==> config.mk <==
export PLATFORM = ihp-sg13g2
export DESIGN_NAME = load_store_unit
export DESIGN_NICKNAME = d
export VERILOG_FILES = /design/src/rtl/lsu_pkg.sv /design/src/rtl/lsu_data_align.sv /design/src/rtl/load_store_unit.sv
export SDC_FILE = /design/constraint.sdc
export NUM_CORES = 1
export LEC_CHECK = 0
export ABC_AREA = 1
export BUFFER_PORTS_ARGS = -buffer_cell sg13g2_buf_2
export CAP_MARGIN = 30
export CELL_PAD_IN_SITES_DETAIL_PLACEMENT = 1
export CELL_PAD_IN_SITES_GLOBAL_PLACEMENT = 1
export CORE_UTILIZATION = 43
export DETAILED_ROUTE_END_ITERATION = 8
export HOLD_SLACK_MARGIN = 0.1
export MAX_ROUTING_LAYER = Metal4
export PLACE_DENSITY_LB_ADDON = 0.1
export SLEW_MARGIN = 20
export SYNTH_ARGS = -nofsm -noshare
export SYNTH_HDL_FRONTEND = slang
export SYNTH_HIERARCHICAL = 1
export SYNTH_SLANG_ARGS = --single-unit
==> constraint.sdc <==
create_clock -name clk -period 3.2 [get_ports clk]
set_input_delay 0.32 -clock clk [delete_from_list [all_inputs] [get_ports clk]]
set_output_delay 0.32 -clock clk [all_outputs]
set_load 0.1 [all_outputs]
==> src/rtl/lsu_pkg.sv <==
// rtl/lsu_pkg.sv - shared constants, state type and access checks for the load/store unit
package lsu_pkg;

   localparam logic [2:0] LS_B  = 3'b000;
   localparam logic [2:0] LS_H  = 3'b001;
   localparam logic [2:0] LS_W  = 3'b010;
   localparam logic [2:0] LS_BU = 3'b100;
   localparam logic [2:0] LS_HU = 3'b101;

   typedef enum logic [1:0] {
      IDLE = 2'd0,
      REQ  = 2'd1,
      DONE = 2'd2
   } lsu_state_t;

   function automatic logic f3_illegal(input logic is_store, input logic [2:0] f3);
      logic ill;
      if (is_store) begin
         ill = !(f3 == LS_B || f3 == LS_H || f3 == LS_W);
      end else begin
         ill = !(f3 == LS_B || f3 == LS_H || f3 == LS_W || f3 == LS_BU || f3 == LS_HU);
      end
      return ill;
   endfunction

   // Width comes from funct3[1:0]; the unsigned variants share the signed ones' alignment rule.
   function automatic logic f3_misaligned(input logic [2:0] f3, input logic [1:0] byte_off);
      logic mis;
      case (f3[1:0])
         2'b01:   mis = byte_off[0];
         2'b10:   mis = (byte_off != 2'b00);
         default: mis = 1'b0;
      endcase
      return mis;
   endfunction

endpackage

==> src/rtl/lsu_data_align.sv <==
// rtl/lsu_data_align.sv - combinational byte-lane steering for stores and extraction/extension for loads
module lsu_data_align
   import lsu_pkg::*;
(
   input  logic [2:0]  funct3,
   input  logic [1:0]  byte_off,
   input  logic [31:0] store_data,
   input  logic [31:0] rdata,
   output logic [3:0]  wmask,
   output logic [31:0] wdata,
   output logic [31:0] load_data
);

   logic [31:0] shifted;

   always_comb begin
      wmask     = 4'b0000;
      wdata     = 32'h0;
      load_data = 32'h0;
      shifted   = rdata >> {byte_off, 3'b000};

      case (funct3[1:0])
         2'b00: begin
            wmask = 4'b0001 << byte_off;
            wdata = {4{store_data[7:0]}};
         end
         2'b01: begin
            wmask = byte_off[1] ? 4'b1100 : 4'b0011;
            wdata = {2{store_data[15:0]}};
         end
         2'b10: begin
            wmask = 4'b1111;
            wdata = store_data;
         end
         default: ;
      endcase

      case (funct3)
         LS_B:    load_data = {{24{shifted[7]}}, shifted[7:0]};
         LS_H:    load_data = {{16{shifted[15]}}, shifted[15:0]};
         LS_W:    load_data = shifted;
         LS_BU:   load_data = {24'h0, shifted[7:0]};
         LS_HU:   load_data = {16'h0, shifted[15:0]};
         default: load_data = 32'h0;
      endcase
   end

endmodule

==> src/rtl/load_store_unit.sv <==
// rtl/load_store_unit.sv - memory stage: one load or store per start over a req/ready handshake
module load_store_unit
   import lsu_pkg::*;
#(
   parameter int XLEN = 32
) (
   input  logic            clk,
   input  logic            rst,
   input  logic            start,
   input  logic            is_store,
   input  logic [2:0]      funct3,
   input  logic [XLEN-1:0] addr,
   input  logic [XLEN-1:0] store_data,
   output logic            mem_req,
   output logic            mem_we,
   output logic [XLEN-1:0] mem_addr,
   output logic [3:0]      mem_wmask,
   output logic [XLEN-1:0] mem_wdata,
   input  logic [XLEN-1:0] mem_rdata,
   input  logic            mem_ready,
   output logic            busy,
   output logic            done,
   output logic [XLEN-1:0] load_data,
   output logic            misaligned,
   output logic            illegal
);

   lsu_state_t      state_q, state_d;
   logic            is_store_q, is_store_d;
   logic [2:0]      funct3_q, funct3_d;
   logic [XLEN-1:0] addr_q, addr_d;
   logic [XLEN-1:0] store_data_q, store_data_d;
   logic [XLEN-1:0] load_data_q, load_data_d;
   logic            misaligned_q, misaligned_d;
   logic            illegal_q, illegal_d;

   logic            start_ill;
   logic            start_mis;
   logic [3:0]      al_wmask;
   logic [XLEN-1:0] al_wdata;
   logic [XLEN-1:0] al_load;
   logic            in_req;
   logic            in_done;

   lsu_data_align u_align (
      .funct3     (funct3_q),
      .byte_off   (addr_q[1:0]),
      .store_data (store_data_q),
      .rdata      (mem_rdata),
      .wmask      (al_wmask),
      .wdata      (al_wdata),
      .load_data  (al_load)
   );

   always_comb begin
      state_d      = state_q;
      is_store_d   = is_store_q;
      funct3_d     = funct3_q;
      addr_d       = addr_q;
      store_data_d = store_data_q;
      load_data_d  = load_data_q;
      misaligned_d = misaligned_q;
      illegal_d    = illegal_q;

      // Illegal width masks misalignment so only one flag reports per access.
      start_ill = f3_illegal(is_store, funct3);
      start_mis = !start_ill && f3_misaligned(funct3, addr[1:0]);

      case (state_q)
         IDLE: begin
            if (start) begin
               is_store_d   = is_store;
               funct3_d     = funct3;
               addr_d       = addr;
               store_data_d = store_data;
               load_data_d  = '0;
               illegal_d    = start_ill;
               misaligned_d = start_mis;
               state_d      = (start_ill || start_mis) ? DONE : REQ;
            end
         end
         REQ: begin
            if (mem_ready) begin
               if (!is_store_q) begin
                  load_data_d = al_load;
               end
               state_d = DONE;
            end
         end
         DONE: begin
            load_data_d  = '0;
            misaligned_d = 1'b0;
            illegal_d    = 1'b0;
            state_d      = IDLE;
         end
         default: state_d = IDLE;
      endcase
   end

   always_ff @(posedge clk) begin
      if (rst) begin
         state_q      <= IDLE;
         is_store_q   <= 1'b0;
         funct3_q     <= 3'b000;
         addr_q       <= '0;
         store_data_q <= '0;
         load_data_q  <= '0;
         misaligned_q <= 1'b0;
         illegal_q    <= 1'b0;
      end else begin
         state_q      <= state_d;
         is_store_q   <= is_store_d;
         funct3_q     <= funct3_d;
         addr_q       <= addr_d;
         store_data_q <= store_data_d;
         load_data_q  <= load_data_d;
         misaligned_q <= misaligned_d;
         illegal_q    <= illegal_d;
      end
   end

   assign in_req  = (state_q == REQ);
   assign in_done = (state_q == DONE);

   // Bus outputs are forced to zero outside REQ so idle cycles never show stale addresses.
   assign mem_req    = in_req;
   assign mem_we     = in_req && is_store_q;
   assign mem_addr   = in_req ? {addr_q[XLEN-1:2], 2'b00} : '0;
   assign mem_wmask  = (in_req && is_store_q) ? al_wmask : 4'b0000;
   assign mem_wdata  = (in_req && is_store_q) ? al_wdata : '0;
   assign busy       = (state_q != IDLE);
   assign done       = in_done;
   assign load_data  = in_done ? load_data_q : '0;
   assign misaligned = in_done && misaligned_q;
   assign illegal    = in_done && illegal_q;

endmodule
# Yosys cells after proc, flatten, opt, wreduce, memory -nomap -nowiden
# Cells that the tools add are included.
# Widths: inputs -> output; s select.
dict set report word_totals {
  regBits 104
  latch_bits 0
  mem_bits_rw 0
  mem_bits_ro 0
  word_cells 73
  mem_count 0
}
dict set report op_classes {
  n_addsub 0
  mul 0
  n_div 0
  order_cmp 0
  n_eq_ne 17
  n_shift 2
  n_mux 22
  bitwise 0
  reduce_logical 24
}
# op count
set ops {}
lappend ops {{$mux 32} 6}
lappend ops {{$pmux 32 s3} 2}
lappend ops {{$pmux 32 s5} 1}
lappend ops {{$shr 32x5->32} 1}
lappend ops {{$eq 3x3->1 const B} 4}
lappend ops {{$pmux 4 s3} 1}
lappend ops {{$mux 4} 2}
lappend ops {{$eq 2x1->1 const B} 3}
lappend ops {{$eq 2x2->1 const B} 3}
lappend ops {{$eq 3x1->1 const B} 2}
lappend ops {{$eq 3x2->1 const B} 2}
lappend ops {{$logic_not 3->1} 2}
lappend ops {{$mux 2} 3}
lappend ops {{$ne 2x2->1 const B} 3}
lappend ops {{$pmux 1 s2} 3}
lappend ops {{$reduce_and 2->1} 3}
lappend ops {{$reduce_bool 2->1} 3}
lappend ops {{$logic_or 1x1->1} 5}
lappend ops {{$logic_and 1x1->1} 4}
lappend ops {{$logic_not 2->1} 2}
lappend ops {{$pmux 2 s2} 1}
lappend ops {{$reduce_and 4->1} 1}
lappend ops {{$shl 1x2->4 const A} 1}
lappend ops {{$logic_not 1->1} 3}
lappend ops {{2 further kinds} 4}

# Logic depth before layout (Yosys ltp)
# Gate-level depths: netlist of run 1.
dict set report depth {
  ltp_word 13
  ltp_mapped 13
  ltp_nobuf 11
}

# Cells and area by module
# The synthesis of run 1 kept the hierarchy.
# module instances cells_each area_per_inst_um2 seq_area_each_um2
set by_module_without_submodules {}
lappend by_module_without_submodules {load_store_unit 1 699 10117.1 5094.8}
lappend by_module_without_submodules {lsu_data_align 1 247 2037.0 0.0}

# Least setup slack after synthesis of run 1
# Ideal clock, no wire load.
dict set report synth_path {
  path_kind {reg-to-output}
  from {register state_q[1]}
  to {output port load_data[10]}
  arrival_time_ns 1.988
  setup_slack_ns 0.892
  stages_incl_launch_ff 6
  path_buffers 1
  path_cell_list {dfrbpq_1 -> inv_1 -> nor2_1 -> inv_1 -> buf_2 -> nor2_1}
}
dict set report synth_between {
  elab_chain_len 2
}
# element line
set synth_lines {}
lappend synth_lines {{start: declaration} load_store_unit.sv:28} ;# lsu_state_t state_q, state_d;
lappend synth_lines {{start signal: assignment} load_store_unit.sv:111} ;# state_q <= state_d;
lappend synth_lines {{$eq 2x2->1} load_store_unit.sv:123} ;# assign in_done = (state_q == DONE);
lappend synth_lines {{named net done} load_store_unit.sv:22} ;# output logic done,
lappend synth_lines {{$mux 32} load_store_unit.sv:133} ;# assign load_data = in_done ? load_data_q : '0;
lappend synth_lines {{end: declaration} load_store_unit.sv:23} ;# output logic [XLEN-1:0] load_data,
# The timed path passes the listed nets, and every way through them passes these cells.

# Worst setup path in the final report of run 1
dict set report layout_path {
  from {register state_q[0]}
  to {output port mem_wdata[14]}
}
dict set report layout_between {
  elab_chain_len 3
}
# element line
set layout_lines {}
lappend layout_lines {{$eq 2x1->1} load_store_unit.sv:122} ;# assign in_req = (state_q == REQ);
lappend layout_lines {{$logic_and 1x1->1} load_store_unit.sv:130} ;# assign mem_wdata = (in_req && is_store_q) ? al_wdata : '0;
lappend layout_lines {{$mux 32} load_store_unit.sv:130}
lappend layout_lines {{end: declaration} load_store_unit.sv:18} ;# output logic [XLEN-1:0] mem_wdata,
# No other way between the ends.

==> results of run 1 <==
-- power by group through the flow --
stage                     clock network, mW  logic [mW]  registers [mW]
after global routing                   1.22       0.731            1.95
after CTS                              1.17       0.659            1.95
after global placement                    0       0.642            1.96
final                                  1.15       0.655            1.95
after detailed placement                  0       0.654            1.96
after floorplan                           0       0.519            1.95
-- final cells by class --
type	instances	area, sq um	area share [%]
inverter	157	875	5.71
clock buffer	17	749	4.89
clock inverter	8	43.5	0.284
sequential	104	5090	33.3
timing repair buffer	296	2520	16.5
multi-input combinational	615	5270	34.4
tie	106	769	5.02
-- worst reg2reg max path: stages (launching register included) --
cell	delay [ps]
dfrbpq_1	280
buf_1	220
nor3_1	80
nor2_1	110
nand2_1	80
nand2_2	50
buf_1	150
buf_1	200
buf_1	180
nand3_1	90
nand2_1	60
nand3_1	100
nand2_1	70
nor2b_1	40
-- sequential cells by signal, indices dropped and copies added (netlist names) --
| register | flops |
|---|---|
| funct3_q | 3 |
| is_store_q | 1 |
| addr_q | 32 |
| store_data_q | 32 |
| illegal_q | 1 |
| load_data_q | 32 |
| misaligned_q | 1 |
| state_q | 2 |
-- per-layer routing --
metal   GRT usage [%]  routed length, microns  vias to the layer above
Metal1              -                       -                     3644
Metal2           27.5                   17800                     2895
Metal3           14.7                   13000                       85
Metal4              0                     632                        0
Metal5              -                       0                        -
-- kinds of logic after synthesis --
kind of cell | Yosys count | share of synthesized area, %
compound gates | 214 | 16.2
buf+inv | 225 | 14.6
flops | 104 | 41.9
simple gates | 401 | 27.1
other cells | 2 | 0.119
-- cell usage in the layout, fill, tap and decap left out --
master    netlist  routed
inv_4           3       3
o21ai_1       112     112
inv_2           2       2
a22oi_1        14      14
tielo           1       2
a21oi_2         1       1
nand2b_1        9       9
nor3_1          4       4
nor2_2          6       6
inv_1         152     160
nor3_2          1       1
dfrbpq_1      104     104
nor2b_2         5       5
buf_2          15     207
nand2_1       137     137
nor2b_1        65      65
nand3_1        70      70
tiehi           1     104
nor2_1         88      88
nand2_2        16      16
buf_1          24      89
buf_16          0      16
buf_8          19       1
a21oi_1        87      87
-- final timing paths --
kind / endpoint / slack [ps]
worst max-delay path: mem_wdata[14] / 1150
worst min-delay path: illegal_q / 150
worst max register to register: load_data_q[19] / 1370
worst min register to register: addr_q[13] / 290
-- stage by stage --
stage	area [sq um]	hold slack, ps	setup slack (ps)
3_3_place_gp	14500	280	1500
5_1_grt	15300	134	983
4_1_cts	15300	133	1120
3_5_place_dp	14500	287	1410
6_report	15300	153	1150
2_1_floorplan	12900	269	892
==> reports/qor.csv, run 1 <==
stage;metric;value;unit
layout;final_cells;1303;
logic_synthesis;synthTopCellsByCount;inv_1 (152), nand2_1 (137), o21ai_1 (112);
grt;grt.overflow.total;0;
clock_tree;tritoncts;built;
drt;wl;31400;microns
clock_tree;clkSinkCount;104;
layout;diodes;0;
timing;slew_viol_final;0;
clock_tree;cts_setup_buffers;0;
timing;drv_fanout;1;
grt;grt_pass1_wl;47900;microns
logic_synthesis;synth_top_area_share;41.9;%
drt;firstDrtPassIters;4;
timing;rsz0062_at_grt;no;
logic_synthesis;yosys.area.top_type;dfrbpq_1;
clock_tree;cts.clk_slew.worst_paths;30;ps
run_status;status;finished with violations;
die;taps;0;
setup_path;worstSetupEndpointType;output pin;
run_status;violations;max-fanout violations;
timing;clock.fmax;488;MHz
timing;hold_viol;0;
timing;fin_crit_sh;64.0;%
drt;drt_first_iter_violations;304;
grt;antenna_found_initial;0;
drt;via_per_inst;5.08;
layout;syn_to_final_growth;26.1;%
min_path;hold_start;rst;
logic_synthesis;yosysWarningCount;4;
flow_run;maxCapViolations;0;
grt;grt.total_usage;14.1;%
layout;final_util;55.0;%
setup_path;reg2reg_depth;13;
setup_path;r2r_start;addr_q[1];
min_path;holdPathStages;2;
setup_path;path_max_fanout;8;
clock_tree;cts.repair.resized;0;
die;core-area;27900;sq um
power_and_ir_drop;p_leak;725;nW
timing;relSlewSlack;82.8;%
setup_path;path_delay_family;buffers and inverters;
power_and_ir_drop;p_sw;0.858;mW
layout;layout-drive-gt1-share;19.8;%
setup_path;path_cells;inv_2 -> nor2_2 -> inv_4 -> nor2_2 -> inv_4 -> buf_1 -> buf_1 -> buf_1 -> nor2b_1 -> buf_2;
logic_synthesis;synth-seq-cells;104;
logic_synthesis;syn_area;12200;sq um
setup_path;crit_top_cell;buf_1;
placement;dp_hpwl;26300;microns
grt;first_global_vias;7135;
drt;avgRoutedWirePerCell;24.1;microns
setup_path;startpoint;state_q[0];
timing;skew;4.66;ps
timing;setup_viol;0;
setup_path;cp_data_required_time;2880;ps
logic_synthesis;ys_seq_area_share;41.9;%
logic_synthesis;yosysMostFrequentCell;inv_1;
clock_tree;clock_latency;300;ps
setup_path;critical-path-max-stage-delay;260;ps
power_and_ir_drop;max-vdd-ir-drop;6150;uV
min_path;hp-class;in2reg;
placement;io_buffers;207;
setup_path;worst-path-buf-inv;7;
power_and_ir_drop;seq_power_share;51.9;%
clock_tree;htree_num_levels;4;
placement;gp_congestion;0.719;
grt;grt_max_degree;17;
power_and_ir_drop;intPower;2.89;mW
die;dieArea;41300;sq um
drt;ant_nets;0;
logic_synthesis;synth-main-ff-cell;dfrbpq_1;
drt;vias;6624;
timing;period_minus_slack;2050;ps
drt;drc;0;
clock_tree;cts_hold_buf;0;
setup_path;crit_arrival;1730;ps
power_and_ir_drop;clkPwrFrac;30.7;%
die;core.rowCount;44;
logic_synthesis;yosys.cell_types.count;24;
power_and_ir_drop;p_sw_share;22.9;%
setup_path;worstSetupPathDepth;10;
power_and_ir_drop;p_comb_share;17.5;%
layout;nets;1401;
power_and_ir_drop;powerDensity;245;nW/um^2
timing;tightest_slew;432;ps
setup_path;start_kind;register;
die;pin_count;210;
clock_tree;cts-root-buf;buf_8;
die;dieWidth;203;microns
die;start_util;43.6;%
clock_tree;numCtsBuffers;17;
setup_path;cp_slowest_cell;dfrbpq_1;
timing;tns;0;ps
logic_synthesis;synth.avg_cell_area;12.8;sq um
clock_tree;clockBufferDepth;2;
power_and_ir_drop;power;3.75;mW
layout;fill_cells;2139;
logic_synthesis;synth_area_leaders;dfrbpq_1 (42%), o21ai_1 (8.4%), nand2_1 (8.2%), inv_1 (6.8%), a21oi_1 (6.5%);
logic_synthesis;synth_cells;946;
die;die_y;203;microns
placement;placed_cells;1278;
setup_path;criticalPathCategory;reg2out;
Note: power is estimated with default switching activity, not from simulation.
==> run 2: changes to the inputs <==
--- a/config.mk
+++ b/config.mk
@@ -10,7 +10,7 @@
 export CAP_MARGIN = 30
 export CELL_PAD_IN_SITES_DETAIL_PLACEMENT = 1
 export CELL_PAD_IN_SITES_GLOBAL_PLACEMENT = 1
-export CORE_UTILIZATION = 43
+export CORE_UTILIZATION = 40
 export DETAILED_ROUTE_END_ITERATION = 8
 export HOLD_SLACK_MARGIN = 0.1
 export MAX_ROUTING_LAYER = Metal4
==> constraint.sdc (replaced) <==
create_clock -name clk -period 2.1 [get_ports clk]
set_input_delay 0.21 -clock clk [delete_from_list [all_inputs] [get_ports clk]]
set_output_delay 0.21 -clock clk [all_outputs]
set_load 0.1 [all_outputs]
==> run 2 against run 1 <==
Against the previous run:
- routed wire length increased by 6.8%
- utilization increased by 1.1 points
- critical path type unchanged
- first-iteration DRC count increased by 7.9%
- critical path depth decreased by 2
- hold slack got worse by 33 ps
- clock power increased by 52%
- clock skew increased by 11 ps
- largest cell class unchanged
- the flow still finishes with violations (max-fanout violations)
- worst setup slack got worse by 980 ps
==> reports/qor.csv, run 2 (same netlist as run 1, synthesis figures left out) <==
stage;metric;value;unit
clock_tree;clockBufferDepth;2;
timing;tns;0;ps
setup_path;worstSetupEndpointType;output pin;
layout;diodes;0;
layout;fill_cells;2197;
die;core.rowCount;45;
clock_tree;tritoncts;built;
placement;io_buffers;207;
grt;grt_max_degree;17;
clock_tree;clkSinkCount;104;
timing;hold_viol;0;
layout;layout_commonest_cell;buf_2;
setup_path;path_delay_family;buffers and inverters;
min_path;hp-class;in2reg;
setup_path;cp_data_required_time;1890;ps
grt;grt_pass1_wl;52100;microns
grt;grt.overflow.total;0;
drt;wl;33500;microns
clock_tree;clock_latency;310;ps
clock_tree;cts.repair.resized;0;
power_and_ir_drop;p_comb_share;18.5;%
setup_path;criticalPathCategory;reg2out;
clock_tree;cts_setup_buffers;0;
drt;routed-wl-metal3;13500;microns
timing;period_minus_slack;1920;ps
clock_tree;cts.clk_slew.worst_paths;30;ps
die;die_y;209;microns
die;core-area;29600;sq um
power_and_ir_drop;p_sw;1.32;mW
clock_tree;htree_num_levels;4;
layout;nets;1457;
layout;layout-drive-gt1-share;19.3;%
run_status;violations;max-fanout violations;
power_and_ir_drop;p_leak;778;nW
die;dieArea;43800;sq um
run_status;status;finished with violations;
placement;pre_cts_ws;476;ps
drt;metal4WireLength;804;microns
timing;slew_viol_final;0;
power_and_ir_drop;max-vdd-ir-drop;5570;uV
drt;drt_first_iter_violations;328;
drt;routedLengthmetal2;19200;microns
setup_path;path_max_fanout;8;
drt;avgRoutedWirePerCell;24.7;microns
layout;reg_top3;addr_q: 32 flops, load_data_q: 32 flops, store_data_q: 32 flops;
setup_path;critical-path-max-stage-delay;260;ps
setup_path;crit_arrival;1710;ps
timing;tightest_slew;356;ps
grt;grt.total_usage;14.1;%
drt;via_per_inst;5.14;
drt;drc;0;
layout;layout_common_cells;buf_2 (198), inv_1 (160), nand2_1 (137);
clock_tree;numCtsBuffers;17;
die;pin_count;210;
power_and_ir_drop;p_sw_share;22.8;%
grt;antenna_found_initial;0;
power_and_ir_drop;power;5.79;mW
timing;skew;15.4;ps
grt;first_global_vias;7502;
setup_path;worst-path-buf-inv;6;
timing;setup_viol;0;
power_and_ir_drop;clkPwrFrac;30.3;%
timing;fin_ws;175;ps
setup_path;start_kind;register;
timing;relSlewSlack;85.8;%
timing;drv_fanout;1;
power_and_ir_drop;powerDensity;349;nW/um^2
die;start_util;41.1;%
timing;rsz0062_at_grt;no;
die;taps;0;
setup_path;crit_top_cell;buf_1;
die;dieWidth;209;microns
flow_run;maxCapViolations;0;
drt;firstDrtPassIters;4;
layout;syn_to_final_growth;36.4;%
placement;dp_hpwl;26700;microns
drt;vias;6984;
drt;ant_nets;0;
clock_tree;cts-root-buf;buf_8;
setup_path;cp_slowest_cell;dfrbpq_1;
timing;fin_crit_sh;91.7;%
setup_path;path_cells;inv_2 -> nor2_2 -> inv_4 -> buf_1 -> buf_1 -> buf_1 -> nor2_1 -> buf_2;
power_and_ir_drop;intPower;4.47;mW
placement;gp_congestion;0.693;
timing;clock.fmax;520;MHz
power_and_ir_drop;seq_power_share;51.3;%
run 2: final timing paths:
| kind | startpoint | to | slack (ps) | depth (start not counted) |
|---|---|---|---|---|
| worst max-delay path | state_q[0] | mem_addr[6] | 180 | 8 |
| worst min-delay path | addr[0] | addr_q[0] | 120 | 3 |
| worst max register to register | state_q[0] | store_data_q[12] | 510 | 9 |
| worst min register to register | addr_q[26] | addr_q[26] | 290 | 2 |
run 2: what timing repair did:
| action | CTS | global route |
|---|---|---|
| hold buffers | 51 | 3 |
| endpoints found under the setup margin | 0 | 0 |
| hold endpoints to repair | 53 | 3 |
run 2: final cells by class:
cell class	count	area, sq um	share of cell area (%)
Sequential cell	104	5090	30.7
Clock buffer	17	749	4.52
Timing Repair Buffer	352	3770	22.8
Tie cell	106	769	4.64
Inverter	157	875	5.28
Multi-Input combinational cell	615	5270	31.8
Clock inverter	8	43.5	0.263
run 2: worst reg2reg max path, stage delays in order, from the launching register on:
cell and delay [ps]:
dfrbpq_1 240, nor2_2 80, inv_1 70, nor2_2 160, buf_1 170, buf_1 190, buf_1 190, buf_1 200
o21ai_1 90, a21oi_1 80
run 2: power groups by stage:
stage / sequential, mW / clock [mW] / combinational, mW
6_report: 2.97 / 1.75 / 1.07
5_1_grt: 2.98 / 1.86 / 1.19
4_1_cts: 2.97 / 1.79 / 1.06
3_5_place_dp: 2.99 / 0 / 1.00
3_3_place_gp: 2.99 / 0 / 0.989
2_1_floorplan: 2.97 / 0 / 0.791
run 2: metrics by stage:
step                hold slack (ps)  utilization [%]  cell area (sq um)  std cells
finish                          120             56.1              16600       1359
floorplan                       263                -              12900       1050
global route                    101             56.1              16600       1359
global placement                280             50.4              14900       1280
detailed placement              283             50.4              14900       1280
CTS                             100             55.9              16500       1356
run 2: layer usage:
layer / track usage, % / vias to the layer above / part of all wire, %
Metal1: - / 3753 / -
Metal2: 27.5 / 3135 / 57
Metal3: 14.6 / 96 / 40
Metal4: 0.0803 / 0 / 2.4
Metal5: - / - / 0
==> run 3: changes to the inputs <==
--- a/config.mk
+++ b/config.mk
@@ -10,7 +10,7 @@
 export CAP_MARGIN = 30
 export CELL_PAD_IN_SITES_DETAIL_PLACEMENT = 1
 export CELL_PAD_IN_SITES_GLOBAL_PLACEMENT = 1
-export CORE_UTILIZATION = 40
+export CORE_UTILIZATION = 39
 export DETAILED_ROUTE_END_ITERATION = 8
 export HOLD_SLACK_MARGIN = 0.1
 export MAX_ROUTING_LAYER = Metal4
@@ -18,5 +18,4 @@
 export SLEW_MARGIN = 20
 export SYNTH_ARGS = -nofsm -noshare
 export SYNTH_HDL_FRONTEND = slang
-export SYNTH_HIERARCHICAL = 1
 export SYNTH_SLANG_ARGS = --single-unit
==> run 3 against run 2 <==
Against the previous run:
- the flow still finishes with violations (max-fanout violations)
- sequential power is 3% lower
- clock-buffer cell count stayed put
- worst setup slack better by 94 ps
- clock power hardly changed
- highest routed layer unchanged
- cell count is 15% lower
- synthesized cell count is 17% lower
- utilization is 1.4 points lower
- critical path type unchanged
==> reports/qor.csv, run 3 <==
stage;metric;value;unit
setup_path;reg2reg_depth;8;
setup_path;path_max_fanout;8;
power_and_ir_drop;p_leak;714;nW
timing;tns;0;ps
grt;grt_pass1_wl;44500;microns
setup_path;critical-path-max-stage-delay;240;ps
grt;first_global_vias;6538;
drt;wl;29000;microns
min_path;hp-class;in2reg;
die;die_y;200;microns
power_and_ir_drop;powerDensity;361;nW/um^2
logic_synthesis;yosys.cell_types.count;23;
timing;period_minus_slack;1830;ps
min_path;hold_end;store_data_q[17];
setup_path;r2r_setup_slack;600;ps
min_path;hold_start;store_data[17];
timing;fin_ws;269;ps
setup_path;startpoint;state_q[0];
layout;reg_top3;addr_q: 32 flops, load_data_q: 32 flops, store_data_q: 32 flops;
logic_synthesis;synth-main-ff-cell;dfrbpq_1;
die;core.rowCount;43;
logic_synthesis;synth_cells;787;
run_status;violations;max-fanout violations;
logic_synthesis;synth_top_area_share;47.9;%
drt;ant_nets;0;
setup_path;r2r_start;state_q[0];
layout;layout-drive-gt1-share;23.5;%
drt;drt_first_iter_violations;247;
setup_path;cp_data_required_time;1890;ps
flow_run;maxCapViolations;0;
logic_synthesis;synthTopCellsByCount;nand2_1 (175), a21oi_1 (137), dfrbpq_1 (104);
logic_synthesis;yosysWarningCount;1;
setup_path;start_kind;register;
timing;fin_crit_sh;87.2;%
logic_synthesis;synth_comb_area_leader;simple AND/OR/NAND/NOR gates;
layout;fill_cells;1980;
clock_tree;clockBufferDepth;2;
setup_path;cp_slowest_cell;buf_2;
layout;multi_input_area;4790;sq um
placement;dp_hpwl;23900;microns
setup_path;path_cells;nand2_1 -> buf_1 -> buf_1 -> buf_1 -> buf_1 -> nor2_1 -> buf_2;
power_and_ir_drop;max-vdd-ir-drop;4910;uV
clock_tree;tritoncts;built;
grt;grt_max_degree;17;
setup_path;crit_top_cell;buf_1;
timing;rsz0062_at_grt;no;
clock_tree;cts.repair.resized;0;
layout;syn_to_final_growth;37.6;%
drt;via_per_inst;5.14;
die;taps;0;
timing;clock.fmax;546;MHz
timing;relSlewSlack;84.0;%
logic_synthesis;synth-xor-area-share;0;%
logic_synthesis;ys_seq_area_share;47.9;%
timing;slew_viol_final;0;
run_status;status;finished with violations;
logic_synthesis;synthSimpleGateAreaFrac;22.6;%
grt;grt.total_usage;13.5;%
setup_path;criticalPathCategory;reg2out;
layout;diodes;0;
layout;regArea;5090;sq um
timing;tightest_slew;400;ps
clock_tree;cts.clk_slew.worst_paths;30;ps
die;core-area;26800;sq um
logic_synthesis;synth_compound_area_share;19.2;%
clock_tree;cts-root-buf;buf_8;
grt;antenna_found_initial;0;
timing;skew;5.67;ps
layout;final_util;54.7;%
placement;io_buffers;207;
clock_tree;clock_latency;300;ps
layout;layout_commonest_cell;buf_2;
logic_synthesis;synthMuxAreaShare;1.19;%
clock_tree;htree_num_levels;4;
setup_path;r2r-end;store_data_q[24];
placement;gp_congestion;0.684;
drt;firstDrtPassIters;4;
logic_synthesis;synth.avg_cell_area;13.5;sq um
drt;drc;0;
die;dieWidth;200;microns
logic_synthesis;yosys.area.top_type;dfrbpq_1;
grt;grt.overflow.total;0;
clock_tree;clkSinkCount;104;
die;pin_count;210;
layout;layout_common_cells;buf_2 (208), nand2_1 (175), a21oi_1 (109);
logic_synthesis;synth_area_leaders;dfrbpq_1 (48%), nand2_1 (12%), a21oi_1 (12%), o21ai_1 (6.1%), inv_1 (4.2%);
clock_tree;numCtsBuffers;17;
logic_synthesis;yosysMostFrequentCell;nand2_1;
die;start_util;39.8;%
setup_path;crit_arrival;1620;ps
logic_synthesis;syn_area;10600;sq um
placement;pre_cts_ws;576;ps
clock_tree;cts_setup_buffers;0;
setup_path;worstSetupEndpointType;output pin;
clock_tree;cts_hold_buf;14;
die;dieArea;40100;sq um
min_path;holdPathStages;3;
logic_synthesis;synth-seq-cells;104;
drt;vias;5953;
timing;drv_fanout;1;
layout;nets;1257;
timing;hold_viol;0;
timing;setup_viol;0;
drt;avgRoutedWirePerCell;25.0;microns
run 3: cell count changes in the layout (fill, tap and decap cells not counted), moves of 9 or more:
cell	before	now
nand3_1	70	38
nor2b_1	65	35
o21ai_1	112	71
nor2_1	87	38
buf_2	198	208
nand2_1	137	175
dlygate4sd3_1	54	15
nand2_2	16	1
a21oi_2	1	28
inv_1	160	91
a21oi_1	87	109
buf_1	88	79
nand2b_1	9	0
run 3: layout make-up:
type	instances	area share, %
Sequential cell	104	34.8
Multi-Input combinational cell	534	32.7
Timing Repair Buffer	302	18.5
Tie cell	106	5.25
Clock buffer	17	5.12
Inverter	88	3.36
Clock inverter	8	0.297
run 3: worst max-delay path: cells and delay by family (launching register included):
kind / cells / cell delay [ps]
AND/OR/NAND/NOR: 2 / 240
buffers and inverters: 5 / 850
flip-flops: 1 / 230
run 3: worst max path at each step:
stage,end,depth (start not counted)
2_1_floorplan,load_data[10],5
5_1_grt,mem_addr[28],7
4_1_cts,mem_addr[28],7
3_3_place_gp,load_data_q[1],7
3_5_place_dp,mem_addr[28],7
6_report,mem_addr[25],7
run 3: per-stage QoR:
step | cell area (sq um) | total power, mW | hold WS, ps | cells
after floorplan | 11600 | 3.31 | 266 | 891
after global placement | 13600 | 3.53 | 277 | 1119
after detailed placement | 13600 | 3.54 | 280 | 1119
after CTS | 14600 | 5.32 | 100 | 1158
after global routing | 14600 | 5.49 | 100 | 1159
final | 14600 | 5.29 | 118 | 1159
run 3: logic make-up (layout without fill, tap and decap cells):
| kind of cell | after synthesis | after routing |
|---|---|---|
| AND/OR/NAND/NOR | 305 | 305 |
| AO/OA/AOI/OAI | 222 | 222 |
| buffers and inverters | 147 | 415 |
| flip-flops | 104 | 104 |
| multiplexers | 7 | 7 |
| other | 2 | 106 |
run 3: where the power goes:
group	internal, mW	switching (mW)
combinational	0.213	0.446
clock	1.15	0.597
sequential	2.83	0.0469
total	4.20	1.09
run 3: metal layers:
layer	GRT usage, %	vias up	wire [microns]
Metal3	15.2	53	12500
Metal1	-	3265	-
Metal4	0.421	0	485
Metal2	24.3	2635	16000
Metal5	-	-	0
